This design was run with modified .lib files in place of the original ASAP7 PDK's. Gate delays, capacitances and power were changed (see the excerpt below), so these are not the results of the original ASAP7. The PDK's .lef, .gds and wire RC files are unchanged.

--- src/rtl/rock_ramp_ctrl.sv ---
// rock_ramp_ctrl: cradle rocking amplitude/frequency ramp controller (ports: clk, reset active-low async, tick, enable, stress_valid, stress_low -> amp, freq, busy, error)
module rock_ramp_ctrl #(
  parameter int RAMP_TICKS  = 4,
  parameter int CALM_TICKS  = 16,
  parameter int FAULT_TICKS = 32
) (
  input  logic       clk,
  input  logic       reset,
  input  logic       tick,
  input  logic       enable,
  input  logic       stress_valid,
  input  logic       stress_low,
  output logic [2:0] amp,
  output logic [2:0] freq,
  output logic       busy,
  output logic       error
);
  typedef enum logic [2:0] {IDLE, RAMP_UP, HOLD, RAMP_DOWN, FAULT} state_t;
  localparam int CW = $clog2(RAMP_TICKS + CALM_TICKS + FAULT_TICKS + 1);
  state_t state;
  logic [CW-1:0] pace, calm_cnt, stress_cnt;
  logic stressed, calm, pace_done, full, down_freq;
  logic [2:0] up_amp, up_freq, dn_amp, dn_freq;
  always_comb begin
    stressed  = tick & stress_valid & ~stress_low;
    calm      = tick & stress_valid & stress_low;
    pace_done = pace == CW'(RAMP_TICKS - 1);
    full      = amp == 3'd7 && freq == 3'd7;
    up_amp    = (amp <= freq && amp != 3'd7) ? amp + 3'd1 : amp;
    up_freq   = (amp > freq) ? freq + 3'd1 : freq;
    down_freq = freq >= amp && freq != 3'd0;
    dn_freq   = down_freq ? freq - 3'd1 : freq;
    dn_amp    = (down_freq || amp == 3'd0) ? amp : amp - 3'd1;
  end
  assign busy  = state != IDLE;
  assign error = state == FAULT;
  always_ff @(posedge clk or negedge reset) begin
    if (!reset) begin
      state <= IDLE;
      amp <= '0;
      freq <= '0;
      {pace, calm_cnt, stress_cnt} <= '0;
    end else begin
      case (state)
        IDLE: if (stressed && enable) begin
          state <= RAMP_UP;
          {pace, calm_cnt, stress_cnt} <= '0;
        end
        RAMP_UP: if (tick) begin
          if (calm && enable) begin
            state <= HOLD;
            {pace, calm_cnt, stress_cnt} <= '0;
          end else begin
            pace <= pace_done ? '0 : pace + CW'(1);
            if (pace_done) {amp, freq} <= {up_amp, up_freq};
            if (!enable || (pace_done && up_amp == 3'd7 && up_freq == 3'd7)) begin
              state <= enable ? HOLD : RAMP_DOWN;
              {pace, calm_cnt, stress_cnt} <= '0;
            end
          end
        end
        HOLD: if (tick) begin
          if (!enable) begin
            state <= RAMP_DOWN;
            {pace, calm_cnt, stress_cnt} <= '0;
          end else if (calm) begin
            calm_cnt <= calm_cnt + CW'(1);
            stress_cnt <= '0;
            if (calm_cnt + CW'(1) == CW'(CALM_TICKS)) begin
              state <= RAMP_DOWN;
              {pace, calm_cnt, stress_cnt} <= '0;
            end
          end else if (stressed) begin
            stress_cnt <= stress_cnt + CW'(1);
            calm_cnt <= '0;
            if (full && stress_cnt + CW'(1) == CW'(FAULT_TICKS)) begin
              state <= FAULT;
              amp <= '0;
              freq <= '0;
              {pace, calm_cnt, stress_cnt} <= '0;
            end else if (!full && stress_cnt + CW'(1) == CW'(RAMP_TICKS)) begin
              state <= RAMP_UP;
              {pace, calm_cnt, stress_cnt} <= '0;
            end
          end
        end
        RAMP_DOWN: if (tick) begin
          pace <= pace_done ? '0 : pace + CW'(1);
          if (pace_done) {amp, freq} <= {dn_amp, dn_freq};
          if ((stressed && enable) || (pace_done && dn_amp == 3'd0 && dn_freq == 3'd0)) begin
            state <= (stressed && enable) ? RAMP_UP : IDLE;
            {pace, calm_cnt, stress_cnt} <= '0;
          end
        end
        FAULT: if (!enable) begin
          state <= IDLE;
          {pace, calm_cnt, stress_cnt} <= '0;
        end
        default: state <= IDLE;
      endcase
    end
  end
endmodule

--- config.mk ---
export PLATFORM = asap7
export DESIGN_NAME = rock_ramp_ctrl
export DESIGN_NICKNAME = d
export VERILOG_FILES = /design/src/rtl/rock_ramp_ctrl.sv
export SDC_FILE = /design/constraint.sdc
export NUM_CORES = 1
export LEC_CHECK = 0
export BC_NLDM_LIB_FILES = /design/modified/asap7sc7p5t_AO_RVT_FF_nldm_211120.lib /design/modified/asap7sc7p5t_INVBUF_RVT_FF_nldm_220122.lib /design/modified/asap7sc7p5t_OA_RVT_FF_nldm_211120.lib /design/modified/asap7sc7p5t_SIMPLE_RVT_FF_nldm_211120.lib /design/modified/asap7sc7p5t_SEQ_RVT_FF_nldm_220123.lib
export BUFFER_PORTS_ARGS = -buffer_cell BUFx4_ASAP7_75t_R
export CAP_MARGIN = 10
export CORE_MARGIN = 1
export CORE_UTILIZATION = 55
export CORNER = BC
export CTS_CLUSTER_DIAMETER = 10
export DETAILED_ROUTE_END_ITERATION = 8
export GPL_ROUTABILITY_DRIVEN = 0
export PLACE_DENSITY = 0.78
export SLEW_MARGIN = 40
export SYNTH_ARGS = -nofsm -noshare
export SYNTH_HDL_FRONTEND = slang
export SYNTH_SLANG_ARGS = --single-unit
--- constraint.sdc ---
# times in ps, capacitances in fF
create_clock -name clk -period 145 [get_ports clk]
set_input_delay 21.75 -clock clk [delete_from_list [all_inputs] [get_ports clk]]
set_output_delay 21.75 -clock clk [all_outputs]
set_load 5 [all_outputs]
--- asap7_excerpts/config.mk ---
# Some lines of asap7/config.mk
# A value set with ?= is a default, which the design's own settings replace.
export DONT_USE_CELLS          = *x1p*_ASAP7* *xp*_ASAP7*
export DONT_USE_CELLS          += SDF* ICG*
export IO_PLACER_H             ?= M4
export IO_PLACER_V             ?= M5
export MIN_ROUTING_LAYER       ?= M2
export MIN_CLK_ROUTING_LAYER   ?= M4
export MAX_ROUTING_LAYER       ?= M7
--- asap7_excerpts/tech.lef ---
# Some lines of asap7/lef/asap7_tech_1x_201209.lef
LAYER M1
  TYPE ROUTING ;
  DIRECTION VERTICAL ;
  PITCH 0.036 ;
  WIDTH 0.018 ;
END M1
LAYER M2
  TYPE ROUTING ;
  DIRECTION HORIZONTAL ;
  WIDTH 0.018 ;
  PITCH 0.045 0.036 ;
END M2
LAYER M3
  TYPE ROUTING ;
  DIRECTION VERTICAL ;
  PITCH 0.036 ;
  WIDTH 0.018 ;
END M3
LAYER M4
  TYPE ROUTING ;
  DIRECTION HORIZONTAL ;
  PITCH 0.048 ;
  WIDTH 0.024 ;
END M4
LAYER M5
  TYPE ROUTING ;
  DIRECTION VERTICAL ;
  PITCH 0.048 ;
  WIDTH 0.024 ;
END M5
LAYER M6
  TYPE ROUTING ;
  DIRECTION HORIZONTAL ;
  PITCH 0.064 ;
  WIDTH 0.032 ;
END M6
LAYER M7
  TYPE ROUTING ;
  DIRECTION VERTICAL ;
  PITCH 0.064 ;
  WIDTH 0.032 ;
  TYPE ROUTING ;
  DIRECTION VERTICAL ;
END M7
# Some lines of asap7/lef/asap7sc7p5t_28_R_1x_220121a.lef
SITE asap7sc7p5t
  CLASS CORE ;
  SIZE 0.054 BY 0.270 ;
END asap7sc7p5t
--- asap7_excerpts/setRC.tcl ---
# Some lines of asap7/setRC.tcl
# kohm/um and fF/um, for estimates until the routed wires are extracted.
set_layer_rc -layer M2 -resistance 4.62311E-02 -capacitance 1.84542E-01
set_layer_rc -layer M3 -resistance 3.63251E-02 -capacitance 1.53955E-01
set_layer_rc -layer M4 -resistance 2.03083E-02 -capacitance 1.89434E-01
set_layer_rc -layer M5 -resistance 1.93005E-02 -capacitance 1.71593E-01
set_layer_rc -layer M6 -resistance 1.18619E-02 -capacitance 1.76146E-01
set_layer_rc -layer M7 -resistance 1.25311E-02 -capacitance 1.47030E-01
set_wire_rc -signal -resistance 3.23151E-02 -capacitance 1.73323E-01
set_wire_rc -clock -resistance 5.13971E-02 -capacitance 1.44549E-01
--- asap7_excerpts/modified/cells.lib ---
/* Modified .lib (not the original ASAP7 values) */
/* Excerpt of the modified library that the flow read. Cells: for some kinds of gate, the type with
   the most instances after synthesis of the first run. It also covers part of the worst setup path
   after synthesis of the first run. Delay tables are given for some arcs of that path, cut to the
   rows and columns near its slews and loads. Where several tables fit an arc's edges, the slowest
   sets its delay; tables that set no delay on this path are left out. The other tables are samples,
   cut to their first index points. Units and nominal conditions, the same in each file, are given
   once. Other cells, attributes and tables are omitted. */
/* /design/modified/asap7sc7p5t_AO_RVT_FF_nldm_211120.lib (modified) */
library (asap7sc7p5t_AO_RVT_FF_nldm_211120) {
  delay_model : table_lookup;
  capacitive_load_unit (1,ff);
  leakage_power_unit : "1pW";
  time_unit : "1ps";
  voltage_unit : "1V";
  input_threshold_pct_fall : 50;
  input_threshold_pct_rise : 50;
  nom_voltage : 0.77;
  output_threshold_pct_fall : 50;
  output_threshold_pct_rise : 50;
  slew_lower_threshold_pct_fall : 10;
  slew_lower_threshold_pct_rise : 10;
  slew_upper_threshold_pct_fall : 90;
  slew_upper_threshold_pct_rise : 90;
  lu_table_template (delay_template_7x7_x1) {
    variable_1 : input_net_transition;
    variable_2 : total_output_net_capacitance;
  }
  power_lut_template (power_template_7x7_x1) {
    variable_1 : input_transition_time;
    variable_2 : total_output_net_capacitance;
  }
  cell (AO21x1_ASAP7_75t_R) {
    area : 0.08748;
    leakage_power () {
      value : 103.339;
    }
    pin (Y) {
      direction : output;
      function : "(A1 * A2) + (B)";
      internal_power () {
        related_pin : "B";
        when : "(!A1 * !A2)";
        rise_power (power_template_7x7_x1) {
          index_1 ("5, 10, 20");
          index_2 ("0.72, 1.44");
          values ( \
            "0.143247, 0.149986", \
            "0.136369, 0.141915", \
            "0.132342, 0.137369" \
          );
        }
      }
    }
    pin (A1) {
      direction : input;
      capacitance : 0.533207;
      rise_capacitance : 0.533207;
      fall_capacitance : 0.525973;
    }
    pin (A2) {
      direction : input;
      capacitance : 0.545389;
      rise_capacitance : 0.545389;
      fall_capacitance : 0.545241;
    }
    pin (B) {
      direction : input;
      capacitance : 0.545638;
      rise_capacitance : 0.539063;
      fall_capacitance : 0.545638;
    }
  }
  cell (AO22x1_ASAP7_75t_R) {
    area : 0.13122;
    pin (Y) {
      direction : output;
      function : "(A1 * A2) + (B1 * B2)";
      timing () {
        related_pin : "B1";
        timing_sense : positive_unate;
        timing_type : combinational;
        when : "(!A1 * A2 * B2)";
        cell_fall (delay_template_7x7_x1) {
          index_1 ("5, 10, 20");
          index_2 ("0.72, 1.44");
          values ( \
            "13.069, 14.7982", \
            "14.0914, 15.8171", \
            "16.398, 18.1068" \
          );
        }
      }
    }
    pin (A1) {
      direction : input;
      capacitance : 0.357004;
      rise_capacitance : 0.357004;
      fall_capacitance : 0.356803;
    }
    pin (A2) {
      direction : input;
      capacitance : 0.38794;
      rise_capacitance : 0.383177;
      fall_capacitance : 0.38794;
    }
    pin (B1) {
      direction : input;
      capacitance : 0.377958;
      rise_capacitance : 0.377958;
      fall_capacitance : 0.373493;
    }
    pin (B2) {
      direction : input;
      capacitance : 0.400871;
      rise_capacitance : 0.400871;
      fall_capacitance : 0.400375;
    }
  }
}
/* /design/modified/asap7sc7p5t_INVBUF_RVT_FF_nldm_220122.lib (modified) */
library (asap7sc7p5t_INVBUF_RVT_FF_nldm_211120) {
  lu_table_template (delay_template_7x7_x1) {
    variable_1 : input_net_transition;
    variable_2 : total_output_net_capacitance;
  }
  cell (BUFx2_ASAP7_75t_R) {
    area : 0.0729;
    leakage_power () {
      value : 202.66;
    }
    pin (Y) {
      direction : output;
      function : "A";
    }
    pin (A) {
      direction : input;
      capacitance : 0.582812;
      rise_capacitance : 0.582812;
      fall_capacitance : 0.582473;
    }
  }
  cell (BUFx3_ASAP7_75t_R) {
    area : 0.08748;
    pin (Y) {
      direction : output;
      function : "A";
      timing () {
        related_pin : "A";
        timing_sense : positive_unate;
        timing_type : combinational;
        cell_fall (delay_template_7x7_x1) {
          index_1 ("5, 10, 20");
          index_2 ("5.76, 11.52");
          values ( \
            "10.2313, 13.2059", \
            "11.2284, 14.2042", \
            "13.1415, 16.1252" \
          );
        }
      }
    }
    pin (A) {
      direction : input;
      capacitance : 0.700448;
      rise_capacitance : 0.7003;
      fall_capacitance : 0.700448;
    }
  }
  cell (INVx1_ASAP7_75t_R) {
    area : 0.04374;
    leakage_power () {
      value : 62.9493;
    }
    pin (Y) {
      direction : output;
      function : "!A";
    }
    pin (A) {
      direction : input;
      capacitance : 0.717902;
      rise_capacitance : 0.717862;
      fall_capacitance : 0.717902;
    }
  }
  cell (INVx6_ASAP7_75t_R) {
    area : 0.11664;
    pin (Y) {
      direction : output;
      function : "!A";
      timing () {
        related_pin : "A";
        timing_sense : negative_unate;
        timing_type : combinational;
        cell_fall (delay_template_7x7_x1) {
          index_1 ("5, 10");
          index_2 ("5.76, 11.52, 23.04");
          values ( \
            "2.83998, 4.07461, 6.57212", \
            "3.54458, 4.92235, 7.39784" \
          );
        }
      }
    }
    pin (A) {
      direction : input;
      capacitance : 4.05986;
      rise_capacitance : 4.05986;
      fall_capacitance : 4.05746;
    }
  }
}
/* /design/modified/asap7sc7p5t_OA_RVT_FF_nldm_211120.lib (modified) */
library (asap7sc7p5t_OA_RVT_FF_nldm_211120) {
  lu_table_template (delay_template_7x7_x1) {
    variable_1 : input_net_transition;
    variable_2 : total_output_net_capacitance;
  }
  power_lut_template (power_template_7x7_x1) {
    variable_1 : input_transition_time;
    variable_2 : total_output_net_capacitance;
  }
  cell (OA211x2_ASAP7_75t_R) {
    area : 0.11664;
    pin (Y) {
      direction : output;
      function : "(A1 * B * C) + (A2 * B * C)";
      timing () {
        related_pin : "C";
        timing_sense : positive_unate;
        timing_type : combinational;
        when : "(A1 * A2 * B)";
        cell_fall (delay_template_7x7_x1) {
          index_1 ("5, 10");
          index_2 ("1.44, 2.88");
          values ( \
            "17.1005, 18.9303", \
            "18.0625, 19.9006" \
          );
        }
      }
    }
    pin (A1) {
      direction : input;
      capacitance : 0.627753;
      rise_capacitance : 0.622501;
      fall_capacitance : 0.627753;
    }
    pin (A2) {
      direction : input;
      capacitance : 0.661686;
      rise_capacitance : 0.661278;
      fall_capacitance : 0.661686;
    }
    pin (B) {
      direction : input;
      capacitance : 0.50694;
      rise_capacitance : 0.50694;
      fall_capacitance : 0.499138;
    }
    pin (C) {
      direction : input;
      capacitance : 0.518823;
      rise_capacitance : 0.518823;
      fall_capacitance : 0.509405;
    }
  }
  cell (OA21x2_ASAP7_75t_R) {
    area : 0.10206;
    leakage_power () {
      value : 149.175;
    }
    pin (Y) {
      direction : output;
      function : "(A1 * B) + (A2 * B)";
      internal_power () {
        related_pin : "B";
        when : "(!A1 * A2)";
        rise_power (power_template_7x7_x1) {
          index_1 ("5, 10, 20");
          index_2 ("1.44, 2.88, 5.76");
          values ( \
            "0.212256, 0.222079, 0.233025", \
            "0.206488, 0.215659, 0.227187", \
            "0.201839, 0.208402, 0.212444" \
          );
        }
      }
    }
    pin (A1) {
      direction : input;
      capacitance : 0.717294;
      rise_capacitance : 0.707739;
      fall_capacitance : 0.717294;
    }
    pin (A2) {
      direction : input;
      capacitance : 0.752248;
      rise_capacitance : 0.752248;
      fall_capacitance : 0.752168;
    }
    pin (B) {
      direction : input;
      capacitance : 0.738132;
      rise_capacitance : 0.738132;
      fall_capacitance : 0.729932;
    }
  }
}
/* /design/modified/asap7sc7p5t_SIMPLE_RVT_FF_nldm_211120.lib (modified) */
library (asap7sc7p5t_SIMPLE_RVT_FF_nldm_250407) {
  lu_table_template (delay_template_7x7) {
    variable_1 : input_net_transition;
    variable_2 : total_output_net_capacitance;
  }
  cell (AND2x2_ASAP7_75t_R) {
    area : 0.08748;
    cell_leakage_power : 110.581;
    leakage_power () {
      value : 110.581;
    }
    pin (Y) {
      direction : output;
      function : "(A * B)";
      timing () {
        related_pin : "A";
        timing_sense : positive_unate;
        timing_type : combinational;
        cell_rise (delay_template_7x7) {
          index_1 ("5, 10, 20");
          index_2 ("1.44, 2.88, 5.76");
          values ( \
            "8.35609, 9.7869, 12.2551", \
            "8.91383, 10.3433, 12.8082", \
            "9.90922, 11.3462, 13.8185" \
          );
        }
      }
    }
    pin (A) {
      direction : input;
      capacitance : 0.62208;
      rise_capacitance : 0.62208;
      fall_capacitance : 0.60966;
    }
    pin (B) {
      direction : input;
      capacitance : 0.634712;
      rise_capacitance : 0.633753;
      fall_capacitance : 0.634712;
    }
  }
  cell (MAJx2_ASAP7_75t_R) {
    area : 0.13122;
    cell_leakage_power : 194.603;
    leakage_power () {
      value : 194.603;
    }
    pin (Y) {
      direction : output;
      function : "(A * B) + (A * C) + (B * C)";
      timing () {
        related_pin : "A";
        timing_sense : positive_unate;
        timing_type : combinational;
        cell_rise (delay_template_7x7) {
          index_1 ("5, 10");
          index_2 ("1.44, 2.88, 5.76");
          values ( \
            "11.2197, 12.9555, 15.925", \
            "12.1948, 13.928, 16.8902" \
          );
        }
      }
    }
    pin (A) {
      direction : input;
      capacitance : 0.660089;
      rise_capacitance : 0.660089;
      fall_capacitance : 0.659783;
    }
    pin (B) {
      direction : input;
      capacitance : 1.2507;
      rise_capacitance : 1.23965;
      fall_capacitance : 1.2507;
    }
    pin (C) {
      direction : input;
      capacitance : 1.07706;
      rise_capacitance : 1.07451;
      fall_capacitance : 1.07706;
    }
  }
  cell (NAND2x1_ASAP7_75t_R) {
    area : 0.08748;
    cell_leakage_power : 138.013;
    leakage_power () {
      value : 138.013;
    }
    pin (Y) {
      direction : output;
      function : "(!A) + (!B)";
      timing () {
        related_pin : "A";
        timing_sense : negative_unate;
        timing_type : combinational;
        cell_rise (delay_template_7x7) {
          index_1 ("5, 10, 20");
          index_2 ("0.72, 1.44");
          values ( \
            "5.66111, 7.12276", \
            "6.85761, 8.32799", \
            "8.97484, 10.7244" \
          );
        }
      }
    }
    pin (A) {
      direction : input;
      capacitance : 1.0574;
      rise_capacitance : 1.0574;
      fall_capacitance : 1.0244;
    }
    pin (B) {
      direction : input;
      capacitance : 1.05894;
      rise_capacitance : 1.05736;
      fall_capacitance : 1.05894;
    }
  }
  cell (NOR2x1_ASAP7_75t_R) {
    area : 0.08748;
    cell_leakage_power : 120.646;
    leakage_power () {
      value : 120.646;
    }
    pin (Y) {
      direction : output;
      function : "(!A * !B)";
      timing () {
        related_pin : "A";
        timing_sense : negative_unate;
        timing_type : combinational;
        cell_rise (delay_template_7x7) {
          index_1 ("10, 20, 40");
          index_2 ("2.88, 5.76");
          values ( \
            "7.74273, 11.8941", \
            "9.0785, 13.2686", \
            "11.0365, 15.8071" \
          );
        }
      }
    }
    pin (A) {
      direction : input;
      capacitance : 1.12212;
      rise_capacitance : 1.08433;
      fall_capacitance : 1.12212;
    }
    pin (B) {
      direction : input;
      capacitance : 1.13732;
      rise_capacitance : 1.13732;
      fall_capacitance : 1.1353;
    }
  }
  cell (OR3x1_ASAP7_75t_R) {
    area : 0.08748;
    cell_leakage_power : 139.061;
    leakage_power () {
      value : 139.061;
    }
    pin (Y) {
      direction : output;
      function : "(A) + (B) + (C)";
      timing () {
        related_pin : "C";
        timing_sense : positive_unate;
        timing_type : combinational;
        cell_fall (delay_template_7x7) {
          index_1 ("5, 10, 20");
          index_2 ("0.72, 1.44");
          values ( \
            "17.1808, 19.4142", \
            "17.9503, 20.1828", \
            "19.4316, 21.6539" \
          );
        }
      }
    }
    pin (A) {
      direction : input;
      capacitance : 0.627547;
      rise_capacitance : 0.627547;
      fall_capacitance : 0.626368;
    }
    pin (B) {
      direction : input;
      capacitance : 0.58866;
      rise_capacitance : 0.577402;
      fall_capacitance : 0.58866;
    }
    pin (C) {
      direction : input;
      capacitance : 0.620417;
      rise_capacitance : 0.607836;
      fall_capacitance : 0.620417;
    }
  }
  cell (TIEHIx1_ASAP7_75t_R) {
    area : 0.04374;
    cell_leakage_power : 1.21943;
    leakage_power () {
      value : 1.21943;
    }
    pin (H) {
      direction : output;
      function : "1";
    }
  }
}
/* /design/modified/asap7sc7p5t_SEQ_RVT_FF_nldm_220123.lib (modified) */
library (asap7sc7p5t_SEQ_RVT_FF_nldm_220123) {
  lu_table_template (delay_template_7x7) {
    variable_1 : input_net_transition;
    variable_2 : total_output_net_capacitance;
  }
  power_lut_template (passive_power_template_7x1) {
    variable_1 : input_transition_time;
  }
  cell (DFFASRHQNx1_ASAP7_75t_R) {
    area : 0.37908;
    leakage_power () {
      value : 417.569;
    }
    pin (QN) {
      direction : output;
      function : "IQN";
      timing () {
        related_pin : "CLK";
        timing_sense : non_unate;
        timing_type : rising_edge;
        cell_rise (delay_template_7x7) {
          index_1 ("5, 10");
          index_2 ("0.72, 1.44");
          values ( \
            "26.5996, 29.1426", \
            "27.6905, 30.2407" \
          );
        }
      }
    }
    pin (CLK) {
      direction : input;
      capacitance : 0.39749;
      rise_capacitance : 0.39749;
      fall_capacitance : 0.397337;
      internal_power () {
        when : "(!D * !RESETN * !SETN * !QN)";
        rise_power (passive_power_template_7x1) {
          index_1 ("5, 10");
          values ( \
            "0.384675, 0.379109" \
          );
        }
      }
    }
    pin (D) {
      direction : input;
      capacitance : 0.492509;
      rise_capacitance : 0.492509;
      fall_capacitance : 0.490204;
    }
    pin (RESETN) {
      direction : input;
      capacitance : 0.634298;
      rise_capacitance : 0.634298;
      fall_capacitance : 0.632239;
    }
    pin (SETN) {
      direction : input;
      capacitance : 0.919923;
      rise_capacitance : 0.918067;
      fall_capacitance : 0.919923;
    }
    ff (IQN,IQNN) {
      clear : "!SETN";
      clocked_on : "CLK";
      next_state : "!D";
      preset : "!RESETN";
    }
  }
}
The following results are with the modified .lib, not the original.
Cells and area after synthesis of the first run, for the excerpt's cell types
{ "synth_cells_by_type": {"columns": ["cell", "n", "total_area_um2"], "rows": [
  ["DFFASRHQNx1", 27, 10.235],
  ["AO21x1", 24, 2.100],
  ["INVx1", 20, 0.875],
  ["NAND2x1", 19, 1.662],
  ["OA21x2", 17, 1.735],
  ["AND2x2", 17, 1.487],
  ["NOR2x1", 17, 1.487],
  ["OR3x1", 12, 1.050],
  ["BUFx2", 12, 0.875],
  ["OA211x2", 8, 0.933],
  ["AO22x1", 4, 0.525],
  ["BUFx3", 3, 0.262],
  ["MAJx2", 1, 0.131],
  ["INVx6", 1, 0.117],
  ["TIEHIx1", 1, 0.044],
  ["types not in the excerpt (23)", 91, 10.950],
  ["all cells", 274, 34.467]
]} }

Slew, load and delay along the worst setup path after synthesis of the first run
No wires, ideal clock.
{ "synth_launch": {"path_kind": "register to register", "launch_clk_at_ps": 0.0} }
{ "synth_arcs": {"columns": ["cell", "arc", "edges", "input_transition_ps", "fanout", "output_load_fF", "arc_delay_ps"], "rows": [
  ["DFFASRHQNx1", "CLK->QN", "rise->rise", 0.0, 1, 1.35, 27.7],
  ["BUFx6f", "A->Y", "rise->rise", 12.8, 8, 8.76, 10.3],
  ["INVx6", "A->Y", "rise->fall", 7.6, 9, 10.09, 4.2],
  ["OA211x2", "C->Y", "fall->fall", 5.7, 2, 1.33, 17.1],
  ["OR3x1", "C->Y", "fall->fall", 6.9, 2, 0.98, 18.3],
  ["AO22x1", "B1->Y", "fall->fall", 8.6, 1, 0.66, 13.7],
  ["OA211x2", "A2->Y", "fall->fall", 5.8, 6, 3.68, 16.7],
  ["BUFx3", "A->Y", "fall->fall", 10.6, 10, 8.09, 12.5],
  ["NOR2x1", "A->Y", "fall->rise", 10.2, 6, 4.29, 9.8],
  ["AO32x1", "A2->Y", "rise->rise", 17.1, 1, 0.58, 13.7],
  ["BUFx2", "A->Y", "rise->rise", 6.7, 1, 0.49, 7.3]
]} }
{ "synth_path_end": {"arrival_time_ps": 151.4, "required_ps": 134.7, "slack_ps": -16.7} }

The following results are with the modified .lib, not the original.
==> metrics.txt, run 1 <==
# TYPE chip_impl_metric gauge
chip_impl_metric{name="clock_insertion_delay_at_the_later_pin_of_the_skew_report",unit="ps"} 23
chip_impl_metric{name="drt.antenna.violating_nets",unit=""} 0
chip_impl_metric{name="num-nets-final",unit=""} 395
chip_impl_metric{name="die_x",unit="microns"} 9.92
chip_impl_info{name="rsz0062_at_grt",value="true"} 1
chip_impl_metric{name="worst-path-max-fanout",unit=""} 5
chip_impl_metric{name="final.period_utilization",unit="%"} 110
chip_impl_info{name="critical_path.endpoint_type",value="flop"} 1
chip_impl_metric{name="arrival",unit="ps"} 173
chip_impl_info{name="cts_tree",value="done"} 1
chip_impl_info{name="ys.flop_type",value="DFFASRHQNx1_ASAP7_75t_R"} 1
chip_impl_metric{name="cts.sinks",unit=""} 27
chip_impl_metric{name="cap_viol_max_count",unit=""} 0
chip_impl_metric{name="slew_violations",unit=""} 0
chip_impl_metric{name="max_slew_margin",unit="%"} 88.4
chip_impl_metric{name="clkSlewWorstSetupHoldPaths",unit="ps"} 20
chip_impl_metric{name="floorplan.die.height",unit="microns"} 9.92
chip_impl_info{name="timing.critical_path.from_type",value="flop"} 1
chip_impl_metric{name="grt_pass1_wl",unit="microns"} 1290
chip_impl_metric{name="p_sw",unit="W"} 0.00102
chip_impl_metric{name="routed_via_density",unit=""} 7.01
chip_impl_info{name="crit_slowest_cell",value="DFFASRHQNx1_ASAP7_75t_R"} 1
chip_impl_metric{name="fillCellCount",unit=""} 332
chip_impl_info{name="clk_root_buffer_cell",value="BUFx2_ASAP7_75t_R"} 1
chip_impl_metric{name="drt-total-wl",unit="microns"} 762
chip_impl_info{name="violations",value="setup timing"} 1
chip_impl_metric{name="detailedRoute.firstIterationViolations",unit=""} 85
chip_impl_metric{name="first_pass_iters",unit=""} 4
chip_impl_metric{name="detailedPlace.worstSlack",unit="ps"} -15.0
chip_impl_metric{name="p_int",unit="W"} 0.00151
chip_impl_metric{name="first_global_vias",unit=""} 2842
chip_impl_metric{name="netSwitchingFraction",unit="%"} 40.4
chip_impl_metric{name="h-tree-depth",unit=""} 1
chip_impl_metric{name="antenna_cells",unit=""} 0
chip_impl_metric{name="setup-violations-final",unit=""} 21
chip_impl_metric{name="synth-async-reset-ratio",unit="%"} 100
chip_impl_metric{name="post-route-worst-setup-slack",unit="ps"} -14.1
chip_impl_metric{name="critical_path.max_stage_delay",unit="ps"} 33
chip_impl_metric{name="avgRoutedWirePerCell",unit="microns"} 1.71
chip_impl_metric{name="post_route_cells_drive_above_1_share",unit="%"} 45.9
chip_impl_metric{name="hold_viol_final",unit=""} 0
chip_impl_metric{name="worst-slew-pin-transition",unit="ps"} 37.1
chip_impl_metric{name="area_overhead_vs_synth",unit="%"} 35.0
chip_impl_metric{name="place.port_buffers",unit=""} 13
chip_impl_metric{name="total_power",unit="W"} 0.00254
chip_impl_info{name="critical_path_class",value="flop to flop"} 1
chip_impl_info{name="worstPathCellList",value="BUFx3 > OA211x2 > OR3x1 > AO22x1 > OA211x2 > BUFx6f > OR4x1 > OAI21x1"} 1
chip_impl_metric{name="path_buf_inv",unit=""} 2
chip_impl_metric{name="max-clock-path-buffers",unit=""} 2
chip_impl_metric{name="synthesis.instances",unit=""} 274
chip_impl_metric{name="hpwlAfterDp",unit="microns"} 600
chip_impl_metric{name="fmax",unit="GHz"} 6.29
chip_impl_metric{name="share_comb_of_total_power",unit="%"} 80.0
chip_impl_metric{name="route.vias.total",unit=""} 3127
chip_impl_metric{name="ir_drop_worst_vdd",unit="mV"} 14.8
chip_impl_info{name="worst_path_most_repeated_cell",value="OA211x2_ASAP7_75t_R"} 1
chip_impl_info{name="outcome",value="finished with violations"} 1
chip_impl_metric{name="period_needed",unit="ps"} 159
chip_impl_metric{name="cts_bufs_inserted",unit=""} 3
chip_impl_metric{name="grt_max_degree",unit=""} 28
chip_impl_metric{name="sequentialPowerShare",unit="%"} 15.2
chip_impl_metric{name="synth_warnings",unit=""} 1
chip_impl_metric{name="total_leakage_power",unit="nW"} 58.3
chip_impl_metric{name="floorplan.core_area",unit="sq um"} 61.7
chip_impl_metric{name="synth.ff_latch_count",unit=""} 27
chip_impl_metric{name="floorplan.die_area",unit="sq um"} 98.3
chip_impl_metric{name="worst_clock_skew",unit="ps"} 2.78
chip_impl_info{name="hp-class",value="primary input to asynchronous set/reset pin"} 1
chip_impl_metric{name="grt_overflow",unit=""} 0
chip_impl_metric{name="pwr-share-clk",unit="%"} 4.8
chip_impl_metric{name="mappedNetlistArea",unit="sq um"} 34.5
chip_impl_info{name="worst_path_top_cell_family_by_delay",value="compound AO/OA/AOI/OAI gates"} 1
chip_impl_metric{name="rows",unit=""} 29
chip_impl_metric{name="place_area",unit="sq um"} 44.8
chip_impl_metric{name="synth.distinct_cells",unit=""} 38
chip_impl_metric{name="route.detailed.drc",unit=""} 0
chip_impl_metric{name="p_per_area",unit="nW/um^2"} 54500
chip_impl_metric{name="grt.total_usage",unit="%"} 9.84
chip_impl_metric{name="crit_path_required_time",unit="ps"} 159
chip_impl_metric{name="synthesis.area_per_instance",unit="sq um"} 0.126
chip_impl_metric{name="ios",unit=""} 14
chip_impl_metric{name="fraction_of_the_yosys_area_taken_by_sequential_cells",unit="%"} 29.7
chip_impl_metric{name="hold-worst-slack",unit="ps"} 4.19
chip_impl_metric{name="design_area",unit="sq um"} 46.5
chip_impl_metric{name="initial_core_utilization",unit="%"} 55.8
-- power by group through the flow --
stage          clock network [W]  registers (W)  logic (W)
6_report                0.000121       0.000387    0.00203
5_1_grt                 0.000128       0.000390    0.00209
4_1_cts                 0.000121       0.000389    0.00197
3_5_place_dp                   0       0.000395    0.00192
3_3_place_gp                   0       0.000395    0.00190
2_1_floorplan                  0       0.000410    0.00133
-- stage by stage --
stage | setup TNS [ps] | util (%) | cells
finish | -176 | 75.4 | 446
global route | -224 | 75.4 | 446
CTS | -166 | 74.8 | 444
detailed placement | -248 | 72.6 | 433
global placement | -221 | 72.6 | 433
floorplan | -163 | - | 300
-- path summary, 6_finish.rpt --
kind                                      startpoint                        end  slack (ps)  cells past startpoint
setup / recovery                 freq[1]$_DFFE_PN0P_  stress_cnt[0]$_DFFE_PN0P_         -14                      8
hold / removal                                 reset        pace[3]$_DFFE_PN0P_           4                      2
setup reg to reg                 freq[1]$_DFFE_PN0P_  stress_cnt[0]$_DFFE_PN0P_         -14                      8
hold reg to reg            stress_cnt[0]$_DFFE_PN0P_  stress_cnt[0]$_DFFE_PN0P_          34                      2
max in group asynchronous                      reset         amp[2]$_DFFE_PN0P_         126                      2
min in group clk                              enable    calm_cnt[4]$_DFFE_PN0P_          23                      4
-- synth_stat cells (2+ instances only) --
library cell | n | area, sq um
OA21x2_ASAP7_75t_R | 17 | 1.74
NOR3x1_ASAP7_75t_R | 2 | 0.321
BUFx2_ASAP7_75t_R | 12 | 0.875
DFFASRHQNx1_ASAP7_75t_R | 27 | 10.2
AND2x2_ASAP7_75t_R | 17 | 1.49
NAND2x1_ASAP7_75t_R | 19 | 1.66
AO22x1_ASAP7_75t_R | 4 | 0.525
AO32x1_ASAP7_75t_R | 12 | 1.40
AOI22x1_ASAP7_75t_R | 2 | 0.292
AO221x1_ASAP7_75t_R | 5 | 0.729
OR5x1_ASAP7_75t_R | 2 | 0.233
BUFx3_ASAP7_75t_R | 3 | 0.262
OA211x2_ASAP7_75t_R | 8 | 0.933
INVx2_ASAP7_75t_R | 4 | 0.233
AOI21x1_ASAP7_75t_R | 4 | 0.467
AND4x1_ASAP7_75t_R | 3 | 0.306
OAI21x1_ASAP7_75t_R | 8 | 0.933
AO21x1_ASAP7_75t_R | 24 | 2.10
OR4x1_ASAP7_75t_R | 9 | 0.919
NOR2x1_ASAP7_75t_R | 17 | 1.49
OA31x2_ASAP7_75t_R | 5 | 1.09
INVx1_ASAP7_75t_R | 20 | 0.875
NAND3x1_ASAP7_75t_R | 2 | 0.321
BUFx6f_ASAP7_75t_R | 4 | 0.583
AND3x1_ASAP7_75t_R | 12 | 1.05
AND5x1_ASAP7_75t_R | 4 | 0.467
OR3x1_ASAP7_75t_R | 12 | 1.05
OR2x2_ASAP7_75t_R | 6 | 0.525
-- sequential cells by signal, summed over array words and instances, names as in the netlist --
register and count:
calm_cnt 6, amp 3, stress_cnt 6, freq 3, pace 6, state 3
-- cell usage in the layout, fill, tap and decap left out, types with 3 or more instances in the layout --
cell type                 n
NOR2x1_ASAP7_75t_R       16
INVx1_ASAP7_75t_R        20
BUFx3_ASAP7_75t_R        78
OA211x2_ASAP7_75t_R       8
AOI21x1_ASAP7_75t_R       4
OA21x2_ASAP7_75t_R       17
OA31x2_ASAP7_75t_R        5
AO32x1_ASAP7_75t_R       12
AO21x1_ASAP7_75t_R       23
BUFx4_ASAP7_75t_R        13
AO22x1_ASAP7_75t_R        4
AND2x2_ASAP7_75t_R       17
OR4x1_ASAP7_75t_R         9
OAI21x1_ASAP7_75t_R       8
NAND2x1_ASAP7_75t_R      18
TIEHIx1_ASAP7_75t_R      27
BUFx2_ASAP7_75t_R         6
OR2x2_ASAP7_75t_R         4
OR2x6_ASAP7_75t_R         3
AO221x1_ASAP7_75t_R       5
AND4x1_ASAP7_75t_R        3
BUFx6f_ASAP7_75t_R       10
OR3x1_ASAP7_75t_R        12
DFFASRHQNx1_ASAP7_75t_R  27
AND3x1_ASAP7_75t_R       12
-- cell families (layout without fill, tap and decap cells) --
family,count (synthesis),in the layout,share of synthesized area [%]
fa+ha+maj,1,1,0.381
other cells,1,27,0.127
compound gates,93,93,31.6
simple gates,107,107,29.3
buf+inv,45,133,8.88
flops,27,27,29.7
-- cell type report --
type	instances	area, sq um	share of cell area (%)
repair buffers	104	9.87	21.2
tie cells	27	1.18	2.54
clock buffers	4	0.292	0.627
well taps	58	1.69	3.63
flip-flops and latches	27	10.2	22.0
multi-input cells	201	22.0	47.3
inverters	25	1.25	2.69
-- what timing repair did --
action | 4_1_cts | 5_1_grt
cloned | 1 | 0
resized for setup | 4 | 4
hold endpoints to repair | 1 | 0
setup buffers | 5 | 2
pin swaps | 10 | 15
hold buffers | 1 | 0
endpoints found under the setup margin | 21 | 25
-- metal layers --
metal  vias up  routed length [microns]  GRT usage, %
M1        1197                        -             -
M2        1694                      264          22.5
M3         217                      409          21.7
M4          19                       75          1.45
M5           0                       13          1.60
M6           0                        0             0
M7           -                        0             0
Note: power is estimated with default switching activity, not from simulation.
==> inputs of run 2 (changes only) <==
--- a/config.mk
+++ b/config.mk
@@ -8,12 +8,11 @@
 export BC_NLDM_LIB_FILES = /design/modified/asap7sc7p5t_AO_RVT_FF_nldm_211120.lib /design/modified/asap7sc7p5t_INVBUF_RVT_FF_nldm_220122.lib /design/modified/asap7sc7p5t_OA_RVT_FF_nldm_211120.lib /design/modified/asap7sc7p5t_SIMPLE_RVT_FF_nldm_211120.lib /design/modified/asap7sc7p5t_SEQ_RVT_FF_nldm_220123.lib
 export BUFFER_PORTS_ARGS = -buffer_cell BUFx4_ASAP7_75t_R
-export CAP_MARGIN = 10
 export CORE_MARGIN = 1
-export CORE_UTILIZATION = 55
+export CORE_UTILIZATION = 50
 export CORNER = BC
 export CTS_CLUSTER_DIAMETER = 10
 export DETAILED_ROUTE_END_ITERATION = 8
 export GPL_ROUTABILITY_DRIVEN = 0
-export PLACE_DENSITY = 0.78
+export PLACE_DENSITY = 0.72
 export SLEW_MARGIN = 40
 export SYNTH_ARGS = -nofsm -noshare
==> constraint.sdc (replaced) <==
# times in ps, capacitances in fF
create_clock -name clk -period 145 [get_ports clk]
set_input_delay 21.75 -clock clk [delete_from_list [all_inputs] [get_ports clk]]
set_output_delay 21.75 -clock clk [all_outputs]
set_load 10 [all_outputs]
The following results are with the modified .lib, not the original.
==> run 2 against run 1 <==
  * The run still ends with setup timing unresolved
  * Design area up 3.9%
  * Via count is essentially flat
  * Setup slack lost 0.86 ps
  * Critical endpoint unchanged
==> metrics.txt, run 2 (synthesis results as in run 1) <==
# TYPE chip_impl_metric gauge
chip_impl_info{name="outcome",value="finished with violations"} 1
chip_impl_info{name="timing.critical_path.from_type",value="flop"} 1
chip_impl_metric{name="area_overhead_vs_synth",unit="%"} 40.2
chip_impl_metric{name="fmax",unit="GHz"} 6.25
chip_impl_metric{name="detailedPlace.worstSlack",unit="ps"} -15.4
chip_impl_info{name="clk_root_buffer_cell",value="BUFx2_ASAP7_75t_R"} 1
chip_impl_metric{name="floorplan.die.height",unit="microns"} 10.3
chip_impl_metric{name="final.period_utilization",unit="%"} 110
chip_impl_metric{name="h-tree-depth",unit=""} 1
chip_impl_info{name="cp-startpoint",value="freq[1]$_DFFE_PN0P_"} 1
chip_impl_metric{name="m2_length",unit="microns"} 276
chip_impl_metric{name="seqCellArea",unit="sq um"} 10.2
chip_impl_metric{name="first_pass_iters",unit=""} 4
chip_impl_info{name="violations",value="setup timing"} 1
chip_impl_metric{name="clkSlewWorstSetupHoldPaths",unit="ps"} 20
chip_impl_metric{name="post-route-worst-setup-slack",unit="ps"} -14.9
chip_impl_metric{name="initial_core_utilization",unit="%"} 51.5
chip_impl_metric{name="worst-path-max-fanout",unit=""} 5
chip_impl_metric{name="rows",unit=""} 30
chip_impl_metric{name="grt_pass1_wl",unit="microns"} 1300
chip_impl_metric{name="p_per_area",unit="nW/um^2"} 57100
chip_impl_metric{name="avgRoutedWirePerCell",unit="microns"} 1.74
chip_impl_info{name="critical_path_class",value="flop to flop"} 1
chip_impl_metric{name="floorplan.die_area",unit="sq um"} 106
chip_impl_metric{name="multi_input_logic_area",unit="sq um"} 22.2
chip_impl_metric{name="r2r_slack",unit="ps"} -15
chip_impl_metric{name="fillCellCount",unit=""} 352
chip_impl_metric{name="clock_insertion_delay_at_the_later_pin_of_the_skew_report",unit="ps"} 23
chip_impl_metric{name="m4WireLength",unit="microns"} 70
chip_impl_metric{name="hpwlAfterDp",unit="microns"} 614
chip_impl_metric{name="cap_viol_max_count",unit=""} 0
chip_impl_metric{name="setup-violations-final",unit=""} 21
chip_impl_metric{name="total_leakage_power",unit="nW"} 63.1
chip_impl_metric{name="utilization",unit="%"} 72.2
chip_impl_metric{name="route.detailed.drc",unit=""} 0
chip_impl_info{name="layout.cells.most_common",value="BUFx3_ASAP7_75t_R"} 1
chip_impl_info{name="hp-class",value="primary input to asynchronous set/reset pin"} 1
chip_impl_metric{name="floorplan.core_area",unit="sq um"} 66.9
chip_impl_info{name="layout_common_cells",value="BUFx3_ASAP7_75t_R, DFFASRHQNx1_ASAP7_75t_R, TIEHIx1_ASAP7_75t_R"} 1
chip_impl_metric{name="m3_wirelength",unit="microns"} 443
chip_impl_metric{name="cts.sinks",unit=""} 27
chip_impl_info{name="rr_startpoint",value="freq[1]$_DFFE_PN0P_"} 1
chip_impl_metric{name="first_global_vias",unit=""} 2883
chip_impl_metric{name="setup_total_negative_slack",unit="ps"} -213
chip_impl_metric{name="worst_clock_skew",unit="ps"} 2.20
chip_impl_metric{name="numPlacedInstances",unit=""} 438
chip_impl_metric{name="hold_viol_final",unit=""} 0
chip_impl_metric{name="slew_violations",unit=""} 0
chip_impl_metric{name="ir_drop_worst_vdd",unit="mV"} 13.6
chip_impl_metric{name="arrival",unit="ps"} 174
chip_impl_metric{name="final-instance-count-excl-fill",unit=""} 460
chip_impl_metric{name="place.port_buffers",unit=""} 13
chip_impl_metric{name="crit_path_required_time",unit="ps"} 159
chip_impl_metric{name="drt-total-wl",unit="microns"} 802
chip_impl_metric{name="ios",unit=""} 14
chip_impl_metric{name="post_route_cells_drive_above_1_share",unit="%"} 48.8
chip_impl_metric{name="route.vias.total",unit=""} 3124
chip_impl_info{name="critical_path.endpoint_type",value="flop"} 1
chip_impl_metric{name="detailedRoute.firstIterationViolations",unit=""} 80
chip_impl_info{name="largest_registers",value="calm_cnt (6), pace (6), stress_cnt (6)"} 1
chip_impl_metric{name="max_slew_margin",unit="%"} 90.4
chip_impl_info{name="route.top_layer_used",value="M5"} 1
chip_impl_metric{name="drt.antenna.violating_nets",unit=""} 0
chip_impl_metric{name="routed_via_density",unit=""} 6.79
chip_impl_metric{name="place_area",unit="sq um"} 45.3
chip_impl_metric{name="die_x",unit="microns"} 10.3
chip_impl_info{name="cts_tree",value="done"} 1
chip_impl_metric{name="worst-slew-pin-transition",unit="ps"} 30.9
chip_impl_metric{name="antenna_cells",unit=""} 0
chip_impl_metric{name="cts_bufs_inserted",unit=""} 3
chip_impl_metric{name="grt.total_usage",unit="%"} 9.21
chip_impl_metric{name="max-clock-path-buffers",unit=""} 2
chip_impl_metric{name="grt_max_degree",unit=""} 28
chip_impl_metric{name="design_area",unit="sq um"} 48.3
chip_impl_info{name="rsz0062_at_grt",value="true"} 1
chip_impl_metric{name="grt_overflow",unit=""} 0
chip_impl_metric{name="num-nets-final",unit=""} 407
chip_impl_metric{name="period_needed",unit="ps"} 160
[run 2: changes by cell type in the layout (fill, tap and decap cells not counted), sizes merged]
cell | before | now
BUF | 108 | 119
INV | 25 | 26
[run 2: critical path, cell delays in order, from the launching register on]
cell and delay [ps]:
DFFASRHQNx1_ASAP7_75t_R 35, BUFx3_ASAP7_75t_R 11, OA211x2_ASAP7_75t_R 17, OR3x1_ASAP7_75t_R 18, AO22x2_ASAP7_75t_R 14, OA211x2_ASAP7_75t_R 17, BUFx6f_ASAP7_75t_R 9, OR4x1_ASAP7_75t_R 23
OAI21x1_ASAP7_75t_R 4
[run 2: through the flow]
stage	hold slack, ps	total power (W)
after floorplan	9.58	0.00181
after global placement	29.4	0.00240
after detailed placement	29.3	0.00241
after CTS	5.22	0.00272
after global routing	5.70	0.00284
final	4.80	0.00276
[run 2: power by group]
| part | internal, W | switching, W |
|---|---|---|
| combinational | 0.00125 | 0.00100 |
| clock | 0.0000375 | 0.0000832 |
| sequential | 0.000346 | 0.0000416 |
[run 2: final timing paths]
kind | end | depth (start not counted)
worst max-delay path | stress_cnt[0]$_DFFE_PN0P_ | 8
max in group asynchronous | freq[2]$_DFFE_PN0P_ | 2
worst min-delay path | pace[0]$_DFFE_PN0P_ | 2
worst min register to register | pace[5]$_DFFE_PN0P_ | 2
min in group clk | calm_cnt[4]$_DFFE_PN0P_ | 4
worst max register to register | stress_cnt[0]$_DFFE_PN0P_ | 8
[run 2: timing repair]
action	CTS	global route
hold buffers	1	0
pin swaps	21	17
setup buffers	15	3
gates cloned	0	0
endpoints found under the hold margin	10	0
setup endpoints to repair	22	22
resized for setup	18	5
[run 2: final cells by class]
class | instances | area share (%)
Inverter | 25 | 2.71
Timing Repair Buffer | 116 | 23.6
Clock buffer | 3 | 0.452
Multi-Input combinational cell | 201 | 45.9
Tie cell | 27 | 2.44
Tap cell | 60 | 3.62
Sequential cell | 27 | 21.2
Clock inverter | 1 | 0.151
[run 2: layer usage]
layer,GRT usage (%),up-vias
M7,0,-
M6,0,0
M5,1.13,0
M4,1.65,19
M3,21.0,185
M2,20.3,1699
M1,-,1221
==> inputs of run 3 (changes only) <==
==> constraint.sdc (replaced) <==
# times in ps, capacitances in fF
create_clock -name clk -period 145 [get_ports clk]
set_input_delay 7.25 -clock clk [delete_from_list [all_inputs] [get_ports clk]]
set_output_delay 7.25 -clock clk [all_outputs]
set_load 10 [all_outputs]
The following results are with the modified .lib, not the original.
==> run 3 against run 2 <==
  * The run still ends with setup timing unresolved
  * Design area decreased by 5.3%
  * Non-clock buffer count decreased by 19
  * Combinational power decreased by 8%
  * Via count decreased by 1.5%
  * Largest power group unchanged
  * Core utilization decreased by 3.8 points
  * Total power decreased by 6.8%
  * Die area unchanged
  * Critical path type unchanged
==> metrics.txt, run 3 (synthesis results as in run 1) <==
# TYPE chip_impl_metric gauge
chip_impl_metric{name="cap_viol_max_count",unit=""} 0
chip_impl_info{name="hp-class",value="primary input to asynchronous set/reset pin"} 1
chip_impl_metric{name="m4WireLength",unit="microns"} 69
chip_impl_metric{name="route.detailed.drc",unit=""} 0
chip_impl_metric{name="hold_viol_final",unit=""} 0
chip_impl_info{name="worst_path_most_repeated_cell",value="OA211x2_ASAP7_75t_R"} 1
chip_impl_metric{name="worstSetupPathDepth",unit=""} 9
chip_impl_info{name="worstPathCellList",value="BUFx3 > INVx6 > OA211x2 > OR3x1 > AO22x1 > OA211x2 > BUFx6f > OR4x1 > OAI21x1"} 1
chip_impl_metric{name="die_x",unit="microns"} 10.3
chip_impl_metric{name="floorplan.die_area",unit="sq um"} 106
chip_impl_metric{name="worst_clock_skew",unit="ps"} 2.73
chip_impl_metric{name="rows",unit=""} 30
chip_impl_metric{name="total_leakage_power",unit="nW"} 56.6
chip_impl_metric{name="grt.total_usage",unit="%"} 8.82
chip_impl_info{name="violations",value="setup timing"} 1
chip_impl_info{name="rsz0062_at_grt",value="true"} 1
chip_impl_metric{name="path_buf_inv",unit=""} 3
chip_impl_metric{name="max-clock-path-buffers",unit=""} 2
chip_impl_metric{name="drt.antenna.violating_nets",unit=""} 0
chip_impl_info{name="critical_path_class",value="flop to flop"} 1
chip_impl_info{name="outcome",value="finished with violations"} 1
chip_impl_metric{name="clkSlewWorstSetupHoldPaths",unit="ps"} 22
chip_impl_info{name="cts_tree",value="done"} 1
chip_impl_info{name="route.top_layer_used",value="M5"} 1
chip_impl_metric{name="arrival",unit="ps"} 175
chip_impl_metric{name="hpwlAfterDp",unit="microns"} 593
chip_impl_metric{name="h-tree-depth",unit=""} 1
chip_impl_metric{name="m3_wirelength",unit="microns"} 398
chip_impl_metric{name="fmax",unit="GHz"} 6.24
chip_impl_metric{name="detailedRoute.firstIterationViolations",unit=""} 47
chip_impl_info{name="worst_path_top_cell_family_by_delay",value="compound AO/OA/AOI/OAI gates"} 1
chip_impl_metric{name="first_global_vias",unit=""} 2840
chip_impl_metric{name="avgRoutedWirePerCell",unit="microns"} 1.70
chip_impl_metric{name="m2_length",unit="microns"} 262
chip_impl_metric{name="post-route-worst-setup-slack",unit="ps"} -15.2
chip_impl_metric{name="p_per_area",unit="nW/um^2"} 56100
chip_impl_metric{name="detailedPlace.worstSlack",unit="ps"} -11.9
chip_impl_metric{name="clock_insertion_delay_at_the_later_pin_of_the_skew_report",unit="ps"} 24
chip_impl_metric{name="post_route_cells_drive_above_1_share",unit="%"} 45.1
chip_impl_metric{name="num-nets-final",unit=""} 388
chip_impl_info{name="timing.critical_path.from_type",value="flop"} 1
chip_impl_metric{name="initial_core_utilization",unit="%"} 51.5
chip_impl_metric{name="antenna_cells",unit=""} 0
chip_impl_metric{name="period_needed",unit="ps"} 160
chip_impl_metric{name="ios",unit=""} 14
chip_impl_metric{name="ir_drop_worst_vdd",unit="mV"} 11.0
chip_impl_metric{name="grt_pass1_wl",unit="microns"} 1260
chip_impl_info{name="critical_path.endpoint_type",value="flop"} 1
chip_impl_metric{name="drt-total-wl",unit="microns"} 749
chip_impl_metric{name="crit_path_required_time",unit="ps"} 159
chip_impl_metric{name="first_pass_iters",unit=""} 4
chip_impl_info{name="layout_common_cells",value="BUFx3_ASAP7_75t_R, DFFASRHQNx1_ASAP7_75t_R, TIEHIx1_ASAP7_75t_R"} 1
chip_impl_metric{name="ff2ff_path_depth",unit=""} 9
chip_impl_metric{name="grt_max_degree",unit=""} 28
chip_impl_metric{name="floorplan.core_area",unit="sq um"} 66.9
chip_impl_metric{name="cts.sinks",unit=""} 27
chip_impl_metric{name="worst-slew-pin-transition",unit="ps"} 47.5
chip_impl_metric{name="total_power",unit="W"} 0.00257
chip_impl_metric{name="max_slew_margin",unit="%"} 85.1
chip_impl_metric{name="final.period_utilization",unit="%"} 110
chip_impl_info{name="crit_slowest_cell",value="DFFASRHQNx1_ASAP7_75t_R"} 1
chip_impl_metric{name="route.vias.total",unit=""} 3076
chip_impl_metric{name="floorplan.die.height",unit="microns"} 10.3
chip_impl_metric{name="routed_via_density",unit=""} 6.98
chip_impl_info{name="clk_root_buffer_cell",value="BUFx2_ASAP7_75t_R"} 1
chip_impl_metric{name="worst-path-max-fanout",unit=""} 5
chip_impl_metric{name="place.port_buffers",unit=""} 13
chip_impl_metric{name="area_overhead_vs_synth",unit="%"} 32.8
chip_impl_info{name="largest_registers",value="calm_cnt (6), pace (6), stress_cnt (6)"} 1
chip_impl_metric{name="critical_path.max_stage_delay",unit="ps"} 35
chip_impl_info{name="layout.cells.most_common",value="BUFx3_ASAP7_75t_R"} 1
chip_impl_metric{name="grt_overflow",unit=""} 0
chip_impl_metric{name="slew_violations",unit=""} 0
chip_impl_metric{name="cts_bufs_inserted",unit=""} 3
chip_impl_metric{name="setup-violations-final",unit=""} 21
==> run 3: cell types whose count changed in the layout (fill, tap and decap cells not counted), sizes merged <==
cell and delta:
BUF -19
==> run 3: final cells by class <==
type                       instances  area (sq um)
fill                             356          21.1
timing repair buffer              97          9.23
clock inverter                     1        0.0875
tap                               60          1.75
inverter                          25          1.31
multi-input combinational        201          21.8
clock buffer                       3         0.219
tie                               27          1.18
sequential                        27          10.2
==> run 3: path summary, 6_finish.rpt <==
check	startpoint	to	slack, ps
min in group clk	stress_valid	calm_cnt[4]$_DFFE_PN0P_	9
max in group asynchronous	reset	freq[2]$_DFFE_PN0P_	130
min	reset	pace[3]$_DFFE_PN0P_	2
min reg2reg	calm_cnt[3]$_DFFE_PN0P_	calm_cnt[3]$_DFFE_PN0P_	35
max	amp[1]$_DFFE_PN0P_	stress_cnt[0]$_DFFE_PN0P_	-15
max reg2reg	amp[1]$_DFFE_PN0P_	stress_cnt[0]$_DFFE_PN0P_	-15
==> run 3: power by group <==
part / leakage [nW] / switching [W] / total (W) / internal [W]
sequential: 6.23 / 0.0000394 / 0.000385 / 0.000345
clock: 0.430 / 0.0000846 / 0.000123 / 0.0000384
combinational: 49.9 / 0.000951 / 0.00206 / 0.00111
total: 56.6 / 0.00108 / 0.00257 / 0.00150
==> run 3: worst register-to-register path: stages (launching register included) <==
cell,delay (ps)
DFFASRHQNx1_ASAP7_75t_R,35
BUFx3_ASAP7_75t_R,12
INVx6_ASAP7_75t_R,3
OA211x2_ASAP7_75t_R,16
OR3x1_ASAP7_75t_R,19
AO22x1_ASAP7_75t_R,14
OA211x2_ASAP7_75t_R,17
BUFx6f_ASAP7_75t_R,10
OR4x1_ASAP7_75t_R,23
OAI21x1_ASAP7_75t_R,4
==> run 3: layer usage <==
layer	GRT usage, %	vias up
M1	-	1183
M2	20.4	1674
M3	18.9	196
M4	1.12	23
M5	1.95	0
M6	0	0
M7	0	-
==> run 3: timing repair <==
action,4_1_cts,5_1_grt
endpoints found under the setup margin,21,26
hold buffers,2,0
resized for setup,3,4
pin swaps,5,2
cloned,0,0
hold endpoints to repair,27,0
setup buffers,3,2
==> run 3: per-stage QoR <==
| step | cell area, sq um | instances | hold WS [ps] | util, % | setup TNS, ps |
|---|---|---|---|---|---|
| floorplan | 36.2 | 300 | -4.92 | - | -174 |
| global placement | 44.5 | 430 | 15.1 | 66.4 | -153 |
| detailed placement | 44.5 | 430 | 14.3 | 66.4 | -163 |
| CTS | 45.5 | 439 | 3.31 | 68.0 | -182 |
| global route | 45.8 | 441 | 1.24 | 68.4 | -285 |
| finish | 45.8 | 441 | 2.26 | 68.4 | -230 |
